--- config.mk ---
export PLATFORM = asap7
export DESIGN_NAME = imsic_msi_sender
export DESIGN_NICKNAME = d
export VERILOG_FILES = /design/src/rtl/imsic_msi_sender.sv
export SDC_FILE = /design/constraint.sdc
export NUM_CORES = 1
export LEC_CHECK = 0
export ABC_AREA = 1
export BUFFER_PORTS_ARGS = -buffer_cell BUFx3_ASAP7_75t_R
export CELL_PAD_IN_SITES_DETAIL_PLACEMENT = 1
export CELL_PAD_IN_SITES_GLOBAL_PLACEMENT = 2
export CORE_MARGIN = 1.5
export CORE_UTILIZATION = 37
export CORNER = WC
export CTS_BUF_LIST = BUFx4_ASAP7_75t_R
export CTS_CLUSTER_DIAMETER = 25
export DETAILED_ROUTE_END_ITERATION = 6
export PLACE_DENSITY_LB_ADDON = 0.1
export SYNTH_ARGS = -nofsm -noshare
export SYNTH_HDL_FRONTEND = slang
export SYNTH_SLANG_ARGS = --single-unit
--- constraint.sdc ---
# times in ps, capacitances in fF
create_clock -name axi_clk -period 390 [get_ports axi_clk]
set_clock_uncertainty 5 [all_clocks]
set_input_delay 19.5 -clock axi_clk [delete_from_list [all_inputs] [get_ports axi_clk]]
set_output_delay 19.5 -clock axi_clk [all_outputs]
set_load 0.5 [all_outputs]
--- src/rtl/imsic_msi_sender.sv ---
// Queues decoded MSI writes and replays each one as a wide, stable-data level
// pulse so the IMSIC receive stage can capture it safely across clock domains.
module imsic_msi_sender #(
    parameter int NR_INTP_FILES    = 7,
    parameter int NR_HARTS         = 1,
    parameter int NR_SRC           = 256,
    parameter int FIFO_DEPTH       = 4,
    parameter int VLD_HIGH_CYCLES  = 8,
    parameter int INFO_HOLD_CYCLES = 8,
    localparam int NR_HARTS_WIDTH  = (NR_HARTS == 1) ? 1 : $clog2(NR_HARTS),
    localparam int MSI_INFO_WIDTH  = NR_HARTS_WIDTH + $clog2(NR_INTP_FILES)
                                     + $clog2(NR_SRC),
    localparam int CNT_WIDTH       = $clog2(FIFO_DEPTH) + 1
) (
    input  logic                      axi_clk,
    input  logic                      axi_rst,
    input  logic [MSI_INFO_WIDTH-1:0] i_msi_info,
    input  logic                      i_msi_info_vld,
    output logic                      o_msi_info_rdy,
    output logic [MSI_INFO_WIDTH-1:0] o_msi_info,
    output logic                      o_msi_info_vld,
    output logic [CNT_WIDTH-1:0]      o_fifo_cnt,
    output logic                      o_busy
);

    localparam int PTR_WIDTH = $clog2(FIFO_DEPTH);
    localparam int TMR_MAX   = (VLD_HIGH_CYCLES > INFO_HOLD_CYCLES) ?
                               VLD_HIGH_CYCLES : INFO_HOLD_CYCLES;
    localparam int TMR_WIDTH = $clog2(TMR_MAX) + 1;

    localparam logic [CNT_WIDTH-1:0] FULL      = CNT_WIDTH'(FIFO_DEPTH);
    localparam logic [TMR_WIDTH-1:0] HIGH_LOAD = TMR_WIDTH'(VLD_HIGH_CYCLES - 1);
    localparam logic [TMR_WIDTH-1:0] HOLD_LOAD = TMR_WIDTH'(INFO_HOLD_CYCLES - 1);

    typedef enum logic [1:0] {
        IDLE,
        HIGH,
        LOW
    } state_t;

    state_t                    state;
    logic [MSI_INFO_WIDTH-1:0] mem [FIFO_DEPTH];
    logic [PTR_WIDTH-1:0]      wr_ptr;
    logic [PTR_WIDTH-1:0]      rd_ptr;
    logic [CNT_WIDTH-1:0]      fifo_cnt;
    logic [TMR_WIDTH-1:0]      cnt;
    logic                      push;
    logic                      pop;

    assign o_msi_info_rdy = ~axi_rst & (fifo_cnt != FULL);
    assign push           = i_msi_info_vld & o_msi_info_rdy;
    assign pop            = (state == IDLE) & (fifo_cnt != '0);
    assign o_fifo_cnt     = fifo_cnt;
    assign o_busy         = (state != IDLE) | (fifo_cnt != '0);

    // Storage carries no reset; only the pointers and count define validity.
    always_ff @(posedge axi_clk) begin
        if (push) begin
            mem[wr_ptr] <= i_msi_info;
        end
    end

    always_ff @(posedge axi_clk) begin
        if (axi_rst) begin
            wr_ptr   <= '0;
            rd_ptr   <= '0;
            fifo_cnt <= '0;
        end else begin
            if (push) begin
                wr_ptr <= wr_ptr + 1'b1;
            end
            if (pop) begin
                rd_ptr <= rd_ptr + 1'b1;
            end
            case ({push, pop})
                2'b10:   fifo_cnt <= fifo_cnt + 1'b1;
                2'b01:   fifo_cnt <= fifo_cnt - 1'b1;
                default: fifo_cnt <= fifo_cnt;
            endcase
        end
    end

    // Data is only reloaded from IDLE, so it stays frozen through the hold gap.
    always_ff @(posedge axi_clk) begin
        if (axi_rst) begin
            state          <= IDLE;
            cnt            <= '0;
            o_msi_info     <= '0;
            o_msi_info_vld <= 1'b0;
        end else begin
            unique case (state)
                IDLE: begin
                    if (pop) begin
                        o_msi_info     <= mem[rd_ptr];
                        o_msi_info_vld <= 1'b1;
                        cnt            <= HIGH_LOAD;
                        state          <= HIGH;
                    end
                end
                HIGH: begin
                    if (cnt == '0) begin
                        o_msi_info_vld <= 1'b0;
                        cnt            <= HOLD_LOAD;
                        state          <= LOW;
                    end else begin
                        cnt <= cnt - 1'b1;
                    end
                end
                LOW: begin
                    if (cnt == '0) begin
                        state <= IDLE;
                    end else begin
                        cnt <= cnt - 1'b1;
                    end
                end
                default: state <= IDLE;
            endcase
        end
    end

endmodule

* Word-level counts from Yosys, hierarchy flattened
Memory sizes are Yosys's and may differ from the RTL's. A register that Yosys moved wholly into a read port is not among the register bits. Cells that the tools add are included.
Cells by class: shift operators 0, div/mod/pow operators 0, equality and inequality tests 9, mux-type cells 14, order comparisons 0, bitwise gates (word level) 5, reduce and logical (&&, ||, !) cells 11, add/subtract/negate cells 5, $mul 0
Operators by type and width (count):
- 2-to-1 mux 4 bit | 3
- one-hot mux 4 bit (3 select lines) | 1
- AND reduction 3 bit | 3
- inequality test 2 bit (second input constant) | 4
- 2-to-1 mux 2 bit | 3
- one-hot mux 2 bit (3 select lines) | 1
- one-hot mux 3 bit (2 select lines) | 1
- nonzero test 2 bit | 3
- nonzero test 3 bit | 2
- adder 2 x 1 -> 2 bit (second input constant) | 2
- == test 2 x 1 -> 1 bit (second input constant) | 2
- == test 2 bit (second input constant) | 2
- logical NOT 4 bit | 1
- 2-to-1 mux 1 bit | 4
- subtractor 4 x 1 -> 4 bit (second input constant) | 1
- adder 3 x 1 -> 3 bit (second input constant) | 1
- AND 1 bit | 3
- inequality test 3 bit (second input constant) | 1
- subtractor 3 x 1 -> 3 bit (second input constant) | 1
- logical NOT 2 bit | 1
- one-hot mux 1 bit (2 select lines) | 1
- AND reduction 2 bit | 1
- inverter 1 bit | 1
- OR 1 bit | 1
Storage, ports and cells: memories 1, logic and storage cells 51, memory bits (read-only) 0, output and inout port bits 18, bits in latches 0, memory bits (writable) 48, flip-flop bits (word level) 14
Memory list:
- mem | words 4, bits a word 12, rd ports 1, clocked after Yosys merged registers in 1, wr ports 1, line 42 | logic [MSI_INFO_WIDTH-1:0] mem [FIFO_DEPTH];

* Longest topological paths before layout
Gate-level depths: netlist of the first run.
depth after elaboration 5, mapped depth 8, mapped depth without buffers 8

* Worst setup path after synthesis of the first run
Ideal clock, no wire load.
path kind register -> register, from register fifo_cnt[1] (netlist: o_fifo_cnt[1]), to memory mem[3][3] (netlist bit), period minus slack after synthesis 390.4 ps, required time 356.9 ps, data arrival time 357.3 ps, stages on the path, launching flop included 9, setup time 28.1 ps, path slack -0.4 ps, buffers on the path 1, cell sequence DFFHQNx1 > NAND2x2 > OAI21x1 > NOR2x2 > NAND2x2 > NOR2x2 > BUFx12f > NOR2x1 > AO21x2
Between the ends: word-level cells in the longest chain between the ends 5
RTL lines:
- from (decl) | line 45 | logic [CNT_WIDTH-1:0] fifo_cnt;
- from (signal assigned) | line 76 | 2'b10: fifo_cnt <= fifo_cnt + 1'b1;
- from (signal assigned) | line 77 | 2'b01: fifo_cnt <= fifo_cnt - 1'b1;
- from (signal assigned) | line 78 | default: fifo_cnt <= fifo_cnt;
- inequality test 3 bit | line 50 | assign o_msi_info_rdy = ~axi_rst & (fifo_cnt != FULL);
- AND 1 bit | line 50
- AND 1 bit | line 51 | assign push = i_msi_info_vld & o_msi_info_rdy;
- 2-to-1 mux 1 bit | line 58 | if (push) begin
- 2-to-1 mux 1 bit (not written as such) | line 59 | mem[wr_ptr] <= i_msi_info;
- to (decl) | line 42
No other way between the ends.

* Worst setup path in the final report of the first run
from register fifo_cnt[1] (netlist: o_fifo_cnt[1]), to memory mem[1][10] (netlist bit)
Same word-level chain as after synthesis.

==> metrics.md, run 1 <==
| Metric | Value |
|---|---|
| Routing usage on M4 | under 10% |
| Placement row count | between 40 and 50 |
| Worst path bufs/invs | 1 |
| Grt M3 use | 10.8% |
| DRT antenna net count | 0 |
| RePlAce Congestion | 0.515 |
| Max Cap Viol | 0 |
| Via count | about 3200 |
| Post-synth net total | roughly 400 |
| CP max FO | 24 |
| Nets | 462 |
| Worst Tran Pin Value | about 140 ps |
| Startpoint Class | register |
| M2 GRT Util | 13.0% |
| Rel. slew slack | about 55% |
| Clock latency on the worst-skew pair | 92 ps |
| Sequential share of the synthesized area | 43.8% |
| Largest delay share family, worst path | simple AND/OR/NAND/NOR gates |
| Core area | 130 um2 |
| Fin Setup TNS | 0 ps |
| Global-route wire length before repair | 1530 um |
| Setup WS post-layout | 20.4 ps |
| Post-DR vias/cell | ~6 |
| # H-tree levels | 3 |
| Routed wire length | 947 um |
| Avg WL per Cell | 1.77 um |
| Number of CTS-inserted buffers | 9 |
| Slew Viols, Final | 0 |
| Power density cells | 15400 nW/um2 |
| Gr usage total | 5.70% |
| GR peak layer | M2 |
| IO Count | 33 |
| Drt drc | 0 |
| Cells after Synth | 377 |
| Critical path data arrival time | ~440 ps |
| Placed cells | 489 |
| Share of layout cells above drive strength 1 | 31.9% |
| Initial Utilization | 37.8% |
| DRT Pass-1 Iters | 2 |
| Max incr delay on CP | between 90 and 100 ps |
| Worst-path cell chain | NAND2x2, OAI21x1, NOR2x2, NAND2x2, NOR2x2, BUFx6f, NOR2x1, AO21x2 |
| Synth warnings | 1 |
| Vias in the first global route | 3154 |
| Fmax | around 2.7 GHz |
| DP HPWL | 623 um |
| Syn_area_per_cell | approximately 0.13 um2 |
| Fin. Hold Viols | 0 |
| Fin crit period | 370 ps |
| Finished Layout Cells | 536 |
| CTS root buf | BUFx4 |
| Die area | 211 um2 |
| Status | finished, final reports clean |
| WS Path Type | reg2reg |
| Final period util | 94.8% |
| CTS tree | done |
| Worst Setup End Kind | register |
| Leak pwr | 663 nW |
| Antenna diode count | 0 |
| Flops & latches, synth | 74 |
| Clock tree buffer depth | 2 |
| Mapped cell area | ~49 um2 |
| Slowest CP cell | DFFHQNx1 |
| Largest net degree at the start of global routing | 25 |
| Area delta synth->final | 16.3% |
| Worst slack at placement | 12.2 ps |
| Yosys cell types | 22 |
| Total grt overflow | 0 |
| Final setup violation count | 0 |
| Port Buffer Count | 32 |
| CP required | 458 ps |
| Clk slew on worst S/H paths | ~35 ps |
| Peak VDD IR | 0.00382 V |
| Clk sinks | 74 |
| Final hold slack | 7.88 ps |
| DR iter-0 viols | 91 |
| Post-Route Utilization | 43.9% |
| Die W | 14.5 um |
| Worst hold path type | in2reg |
| Die height | about 15 um |
[what timing repair did]
action | CTS | global route
endpoints found under the setup margin | 0 | 26
hold buffers | 27 | 0
setup buffers | 0 | 4
hold endpoints to repair | 54 | 0
gates resized for setup | 0 | 3
[registers in the layout, indices dropped and copies added (netlist names)]
signal and count:
cnt 4, mem 48, o_fifo_cnt 3, o_msi_info 12, o_msi_info_vld 1, rd_ptr 2, state 2, wr_ptr 2
[routing by layer]
layer | wire [um] | part of all wire [%]
M4 | 34 | 3.6
M5 | 38 | 4.0
M2 | 446 | 47
M7 | 0 | 0
M6 | 0 | 0
M3 | 426 | 45
[final cells by class]
class | count | area (um2)
Sequential cell | 74 | 21.6
Tap cell | 84 | 2.45
Timing Repair Buffer | 81 | 6.84
Inverter | 32 | 1.43
Fill cell | 843 | 73.2
Clock inverter | 5 | 0.306
Multi-Input combinational cell | 249 | 23.5
Clock buffer | 11 | 1.12
[cell usage after synthesis]
cell       n  area (um2)
AO21x1    71        6.21
OAI21x1    7       0.816
NAND3x1    1       0.160
AOI211x1   1       0.175
OR3x1      7       0.612
NOR2x2     3       0.437
BUFx6f     4       0.583
INVx2      2       0.117
BUFx12f    4        1.05
AO21x2    16        1.63
AND2x2    11       0.962
INVx1     30        1.31
BUFx3      3       0.262
AOI21x1   25        2.92
OR2x2      3       0.262
NAND2x1   18        1.57
OA21x2    10        1.02
AND3x1    13        1.14
NAND2x2    2       0.292
DFFHQNx1  74        21.6
NOR2x1    61        5.34
BUFx2     11       0.802
[cells in the final DEF, fill, tap and decap left out]
cell type | synthesis | final
BUFx6f | 4 | 3
INVx1 | 30 | 30
BUFx4 | 0 | 11
INVx3 | 0 | 1
AND3x1 | 13 | 13
NAND3x1 | 1 | 1
BUFx2 | 11 | 41
INVx2 | 2 | 6
OR3x1 | 7 | 7
NOR2x2 | 3 | 3
OAI21x1 | 7 | 7
AO21x2 | 16 | 16
AOI21x1 | 25 | 25
NAND2x2 | 2 | 2
AO21x1 | 71 | 71
BUFx12f | 4 | 1
AND2x2 | 11 | 11
OA21x2 | 10 | 10
OR2x2 | 3 | 3
AOI211x1 | 1 | 1
NOR2x1 | 61 | 61
NAND2x1 | 18 | 18
DFFHQNx1 | 74 | 74
BUFx3 | 3 | 36
[worst paths after layout]
| path | from | to | slack, ps | cells after the start |
|---|---|---|---|---|
| max reg2reg | o_fifo_cnt[1] | mem[1][10] | 20 | 8 |
| max | o_fifo_cnt[1] | mem[1][10] | 20 | 8 |
| min reg2reg | cnt[2] | cnt[2] | 91 | 3 |
| min | i_msi_info[4] | mem[2][4] | 8 | 4 |
[cells by family after synthesis]
family / after synthesis / synth area share [%]
AO/OA/AOI/OAI: 130 / 25.9
buffers and inverters: 54 / 8.38
flip-flops: 74 / 43.8
AND/OR/NAND/NOR: 119 / 21.9
[where the power goes]
part | total (mW) | internal (mW) | switching (mW)
clock network | 0.103 | 0.0425 | 0.0610
logic | 0.426 | 0.221 | 0.204
registers | 0.355 | 0.307 | 0.0472
total | 0.884 | 0.571 | 0.313
[worst register-to-register path, stage delays in order, from the launching register on]
cell      delay, ps
DFFHQNx1         97
NAND2x2          26
OAI21x1          28
NOR2x2           33
NAND2x2          39
NOR2x2           22
BUFx6f           47
NOR2x1           26
AO21x2           27
[per-stage QoR]
| step | power (mW) | area [um2] |
|---|---|---|
| 4_1_cts | 0.891 | 56.8 |
| 3_5_place_dp | 0.788 | 53.5 |
| 6_report | 0.884 | 57.3 |
| 5_1_grt | 0.925 | 57.3 |
| 3_3_place_gp | 0.786 | 53.5 |
| 2_1_floorplan | 0.713 | 49.3 |
Note: power is estimated with default switching activity, not from simulation.
==> run 2, diff against run 1 <==
--- a/config.mk
+++ b/config.mk
@@ -9,11 +9,10 @@
 export BUFFER_PORTS_ARGS = -buffer_cell BUFx3_ASAP7_75t_R
 export CELL_PAD_IN_SITES_DETAIL_PLACEMENT = 1
 export CELL_PAD_IN_SITES_GLOBAL_PLACEMENT = 2
-export CORE_MARGIN = 1.5
+export CORE_MARGIN = 2
 export CORE_UTILIZATION = 37
 export CORNER = WC
 export CTS_BUF_LIST = BUFx4_ASAP7_75t_R
-export CTS_CLUSTER_DIAMETER = 25
 export DETAILED_ROUTE_END_ITERATION = 6
 export PLACE_DENSITY_LB_ADDON = 0.1
 export SYNTH_ARGS = -nofsm -noshare
==> constraint.sdc (replaced) <==
# times in ps, capacitances in fF
create_clock -name axi_clk -period 310 [get_ports axi_clk]
set_clock_uncertainty 5 [all_clocks]
set_input_delay 15.5 -clock axi_clk [delete_from_list [all_inputs] [get_ports axi_clk]]
set_output_delay 15.5 -clock axi_clk [all_outputs]
set_load 0.5 [all_outputs]
==> run 2 against run 1 <==
Against the previous run: the run now ends with negative setup slack unresolved; sequential power up 26%; highest routed layer unchanged; flip-flop and latch count unchanged; utilization rose by 4.7 points; final cell count is 9.7% higher; non-clock buffer count increased by 52; largest power group unchanged; fmax increased by 1.2%; combinational power rose by 55%; largest cell class unchanged.
==> metrics.md, run 2 (synthesized netlist as in run 1, its figures left out) <==
| Metric | Value |
|---|---|
| Status | finished with violations |
| Failing checks | negative setup slack |
| DRT Pass-1 Iters | 3 |
| Final setup violation count | 77 |
| Worst Setup End Kind | register |
| Largest regs | mem (48), o_msi_info (12), cnt (4) |
| Startpoint Class | register |
| # H-tree levels | 3 |
| Vias in the first global route | 3417 |
| Share of layout cells above drive strength 1 | 42.5% |
| Clock tree buffer depth | 2 |
| Worst path bufs/invs | 2 |
| Fin. Hold Viols | 0 |
| Detail Route M4 WL | roughly 50 um |
| RePlAce Congestion | roughly 0.53 |
| Worst Tran Pin Value | slightly above 100 ps |
| CP max FO | 5 |
| Worst hold path type | in2reg |
| Routed wire length | 1060 um |
| Fmax | 2.74 GHz |
| Reg with most FFs | mem |
| Max Used Layer | M5 |
| Largest delay share family, worst path | simple AND/OR/NAND/NOR gates |
| Final hold slack | 6.99 ps |
| Leak pwr | 789 nW |
| DR iter-0 viols | 57 |
| Antenna diode count | 0 |
| Worst slack at placement | -46.2 ps |
| Gr usage total | 5.42% |
| Slew Viols, Final | 0 |
| RSZ-0062 raised after global routing | yes |
| CTS tree | done |
| Clk sinks | 74 |
| Commonest non-fill, non-tap cell in the layout | DFFHQNx1 |
| Fin crit period | 365 ps |
| Die area | between 200 and 250 um2 |
| Critical path data arrival time | 449 ps |
| M2 Routed Length | about 490 um |
| Largest net degree at the start of global routing | 25 |
| Max Cap Viol | 0 |
| Peak VDD IR | 0.00456 V |
| CP required | around 390 ps |
| Placement row count | 42 |
| Worst-path cell chain | BUFx3, NAND2x2, OAI21x1, NOR2x2, AND3x2, BUFx4f, NOR2x1, AO21x1 |
| Global-route wire length before repair | about 1700 um |
| Setup WS post-layout | -55.2 ps |
| Max reg flops | 48 |
| DRT antenna net count | 0 |
| WS Path Type | reg2reg |
| Power density cells | 19700 nW/um2 |
| Area delta synth->final | 28.2% |
| Number of CTS-inserted buffers | 9 |
| CTS root buf | BUFx4 |
| Clock latency on the worst-skew pair | 92 ps |
| Via count | 3527 |
| Clk slew on worst S/H paths | 33 ps |
| Most frequent cells in the layout | 74 x DFFHQNx1, 71 x AO21x1, 65 x BUFx2, 52 x NOR2x1, 51 x BUFx3 |
| Die W | 15.5 um |
| Die height | 15.5 um |
| Post-DR vias/cell | 6.00 |
| Final period util | 118% |
| Core area | approximately 130 um2 |
| Initial Utilization | 37.9% |
| Slowest CP cell | DFFHQNx1 |
| M3 wire len | 490 um |
| Fillers | 923 |
| Nets | 514 |
| Drt drc | 0 |
| Max incr delay on CP | 85 ps |
| Total grt overflow | 0 |
| Rel. slew slack | 68.4% |
| IO Count | 33 |
| Port Buffer Count | 32 |
| DP HPWL | ~700 um |
| Avg WL per Cell | around 1.8 um |
==> run 2: worst register-to-register path: stages, from the launching register on <==
cell	delay, ps
DFFHQNx1	85
BUFx3	38
NAND2x2	21
OAI21x1	25
NOR2x2	28
AND3x2	64
BUFx4f	45
NOR2x1	19
AO21x1	34
==> run 2: path summary, 6_finish.rpt <==
check,from,end,slack (ps),depth (start not counted)
worst min register to register,o_msi_info[8],o_msi_info[8],94,2
worst max-delay path,o_fifo_cnt[1],mem[2][5],-55,8
worst min-delay path,i_msi_info[9],mem[0][9],7,4
worst max register to register,o_fifo_cnt[1],mem[2][5],-55,8
==> run 2: area by class of cell <==
cell class | count | area [um2] | share of cell area, %
inverter | 32 | 1.52 | 2.40
tap | 84 | 2.45 | 3.88
clock inverter | 4 | 0.248 | 0.393
clock buffer | 12 | 1.22 | 1.94
multi-input combinational | 249 | 24.3 | 38.6
sequential | 74 | 21.6 | 34.2
timing repair buffer | 133 | 11.8 | 18.6
==> run 2: metrics by stage <==
step	setup TNS (ps)	util [%]	total power, mW	area, um2	instances
floorplan	-3666	-	0.921	50.3	377
global placement	-2136	43.5	1.05	56.4	518
detailed placement	-2409	43.5	1.05	56.4	518
CTS	-3098	47.2	1.22	61.3	571
global route	-4205	48.6	1.30	63.1	588
finish	-3185	48.6	1.24	63.1	588
==> run 2: power breakdown <==
group          switching [mW]  total [mW]  internal [mW]
combinational           0.292       0.660          0.367
clock                  0.0757       0.133         0.0572
sequential             0.0625       0.449          0.387
==> run 2: timing repair <==
action,in CTS,in global routing
hold endpoints to repair,55,12
pin swaps,10,15
setup endpoints to repair,76,78
gates resized for setup,25,23
gates cloned,3,2
setup buffers,6,11
hold buffers,29,6
==> run 2: layer usage <==
layer  vias up  track usage (%)
M7           -                0
M6           0                0
M5           0             2.13
M4          30             1.48
M3         107             10.2
M2        1914             12.6
M1        1476                -
==> run 3, diff against run 2 <==
--- a/config.mk
+++ b/config.mk
@@ -14,6 +14,7 @@
 export CORNER = WC
 export CTS_BUF_LIST = BUFx4_ASAP7_75t_R
 export DETAILED_ROUTE_END_ITERATION = 6
+export GPL_TIMING_DRIVEN = 0
 export PLACE_DENSITY_LB_ADDON = 0.1
 export SYNTH_ARGS = -nofsm -noshare
 export SYNTH_HDL_FRONTEND = slang
==> run 3 against run 2 <==
Against the previous run: the flow still finishes with violations (negative setup slack); count of clock-buffer cells in the layout is 2 lower; critical endpoint is now mem[0][10]; routed wire length is 9.5% higher; total power is 7.6% higher; non-clock buffer count is 3 higher; utilization is 3.1 points higher; final cell count is 0.34% higher; flip-flop and latch count stayed put; hold slack worse by 1.6 ps.
==> metrics.md, run 3 (synthesized netlist as in run 1, its figures left out) <==
| Metric | Value |
|---|---|
| Status | finished with violations |
| Failing checks | negative setup slack |
| Total grt overflow | 0 |
| Peak VDD IR | 0.00556 V |
| Avg WL per Cell | 1.97 um |
| Largest net degree at the start of global routing | 12 |
| Post-Route Utilization | around 52% |
| Largest delay share family, worst path | simple AND/OR/NAND/NOR gates |
| Share of layout cells above drive strength 1 | 46.2% |
| Fin Setup TNS | -3449 ps |
| Setup WS post-layout | -58.1 ps |
| Placement Cell Area | 55.6 um2 |
| DR iter-0 viols | 48 |
| Reg with most FFs | mem |
| Most Frequent Cell on Critical Path | NOR2x2 |
| Vias in the first global route | roughly 3500 |
| M3 wire len | 580 um |
| Worst path bufs/invs | 2 |
| Fillers | just under 900 |
| IO Count | 33 |
| Port Buffer Count | 32 |
| Grt M3 use | about an eighth |
| Die height | ~16 um |
| Max Cap Viol | 0 |
| M2 Routed Length | about 500 um |
| Slew Viols, Final | 0 |
| Clock tree buffer depth | 2 |
| Rel. slew slack | 70.3% |
| DP HPWL | 751 um |
| Worst hold start | i_msi_info[3] |
| Final setup violation count | 77 |
| R2r worst-path depth | 8 |
| Placement row count | 42 |
| Worst-path cell chain | NAND2x2, OAI21x1, NOR2x2, AND3x1, BUFx6f, BUFx12f, NOR2x2, AO21x1 |
| Fmax | 2.72 GHz |
| Via count | 3548 |
| Critical path data arrival time | around 450 ps |
| Worst reg2reg path startpoint | o_fifo_cnt[1] |
| Clk sinks | between 70 and 80 |
| Number of CTS-inserted buffers | 9 |
| Gr usage total | 5.95% |
| Nets | roughly 520 |
| Clk slew on worst S/H paths | 36 ps |
| Detail Route M4 WL | 48 um |
| Startpoint Class | register |
| Die area | 241 um2 |
| Routing usage on M4 | 1.42% |
| Design area | about 67 um2 |
| DRT Pass-1 Iters | 3 |
| CTS root buf | BUFx4 |
| M2 GRT Util | 13.2% |
| Leak pwr | a little over 900 nW |
| DRT antenna net count | 0 |
| Routed wire length | 1170 um |
| CP max FO | 7 |
| Largest regs | mem (48), o_msi_info (12), cnt (4) |
| Fin crit period | 368 ps |
| GR peak layer | M2 |
| Hold path cells | 4 |
| Core area | 130 um2 |
| Crit. Startpoint | o_fifo_cnt[1] |
| RSZ-0062 raised after global routing | yes |
| Stages on the worst setup path | 8 |
| CTS tree | done |
| Power density cells | slightly below 20000 nW/um2 |
| Final period util | 119% |
| Antenna diode count | 0 |
| WS Path Type | reg2reg |
| Clock latency on the worst-skew pair | 92 ps |
| Area delta synth->final | 36.4% |
| Worst Tran Pin Value | 94.9 ps |
| Pwr Total | 1.34 mW |
| Initial Utilization | 37.9% |
| Post-DR vias/cell | roughly 6 |
| Slowest CP cell | DFFHQNx1 |
| Worst hold path type | in2reg |
| Commonest non-fill, non-tap cell in the layout | DFFHQNx1 |
| Worst Setup End Kind | register |
| Final hold slack | 5.41 ps |
| Drt drc | 0 |
| Max incr delay on CP | 98 ps |
| CP required | 395 ps |
| Global-route wire length before repair | 1810 um |
| Fin. Hold Viols | 0 |
| Die W | between 15 and 20 um |
| Most frequent cells in the layout | 74 x DFFHQNx1, 71 x AO21x1, 53 x BUFx2, 48 x BUFx3, 35 x NOR2x1 |
| # H-tree levels | 3 |
| RePlAce Congestion | between 0.5 and 0.6 |
| Max reg flops | 48 |
run 3: cell types whose count changed in the layout (fill, tap and decap cells not counted), sizes merged:
cell	previous run	this run
INV	36	37
BUF	145	146
run 3: per-stage QoR:
step                      setup slack (ps)  cells
final                                -58.1    590
after global routing                 -71.7    590
after CTS                            -58.4    581
after detailed placement              -111    493
after global placement                -110    493
after floorplan                      -79.9    377
run 3: where the power goes:
| group | internal [mW] | switching, mW |
|---|---|---|
| Combinational | 0.436 | 0.315 |
| Clock | 0.0490 | 0.0765 |
| Sequential | 0.387 | 0.0715 |
run 3: final timing paths:
path | endpoint | slack [ps]
worst min-delay path | mem[0][3] | 5
worst min register to register | cnt[2] | 91
worst max register to register | mem[0][10] | -58
worst max-delay path | mem[0][10] | -58
run 3: what timing repair did:
action / in CTS / in global routing
gates cloned: 4 / 1
resized for setup: 67 / 37
hold endpoints to repair: 60 / 10
setup buffers: 38 / 6
endpoints found under the setup margin: 76 / 79
pin swaps: 20 / 15
hold buffers: 31 / 7
run 3: layout make-up:
cell class                      count  area, um2  area share, %
Inverter                           32       1.52           2.26
Timing Repair Buffer              116       11.4           17.0
Clock inverter                      5      0.306          0.456
Multi-Input combinational cell    249       25.5           38.0
Buffer                             20       3.37           5.01
Tap cell                           84       2.45           3.65
Clock buffer                       10       1.02           1.52
Sequential cell                    74       21.6           32.1
run 3: routing by layer:
metal / vias up / part of all wire, %
M7: - / 0
M6: 0 / 0
M5: 0 / 3.2
M4: 29 / 4.1
M3: 86 / 50
M2: 1952 / 43
M1: 1481 / -
run 3: worst min-delay path: cells and delay by family:
family | cells | cell delay [ps]
buf+inv | 3 | 78
compound gates | 1 | 31
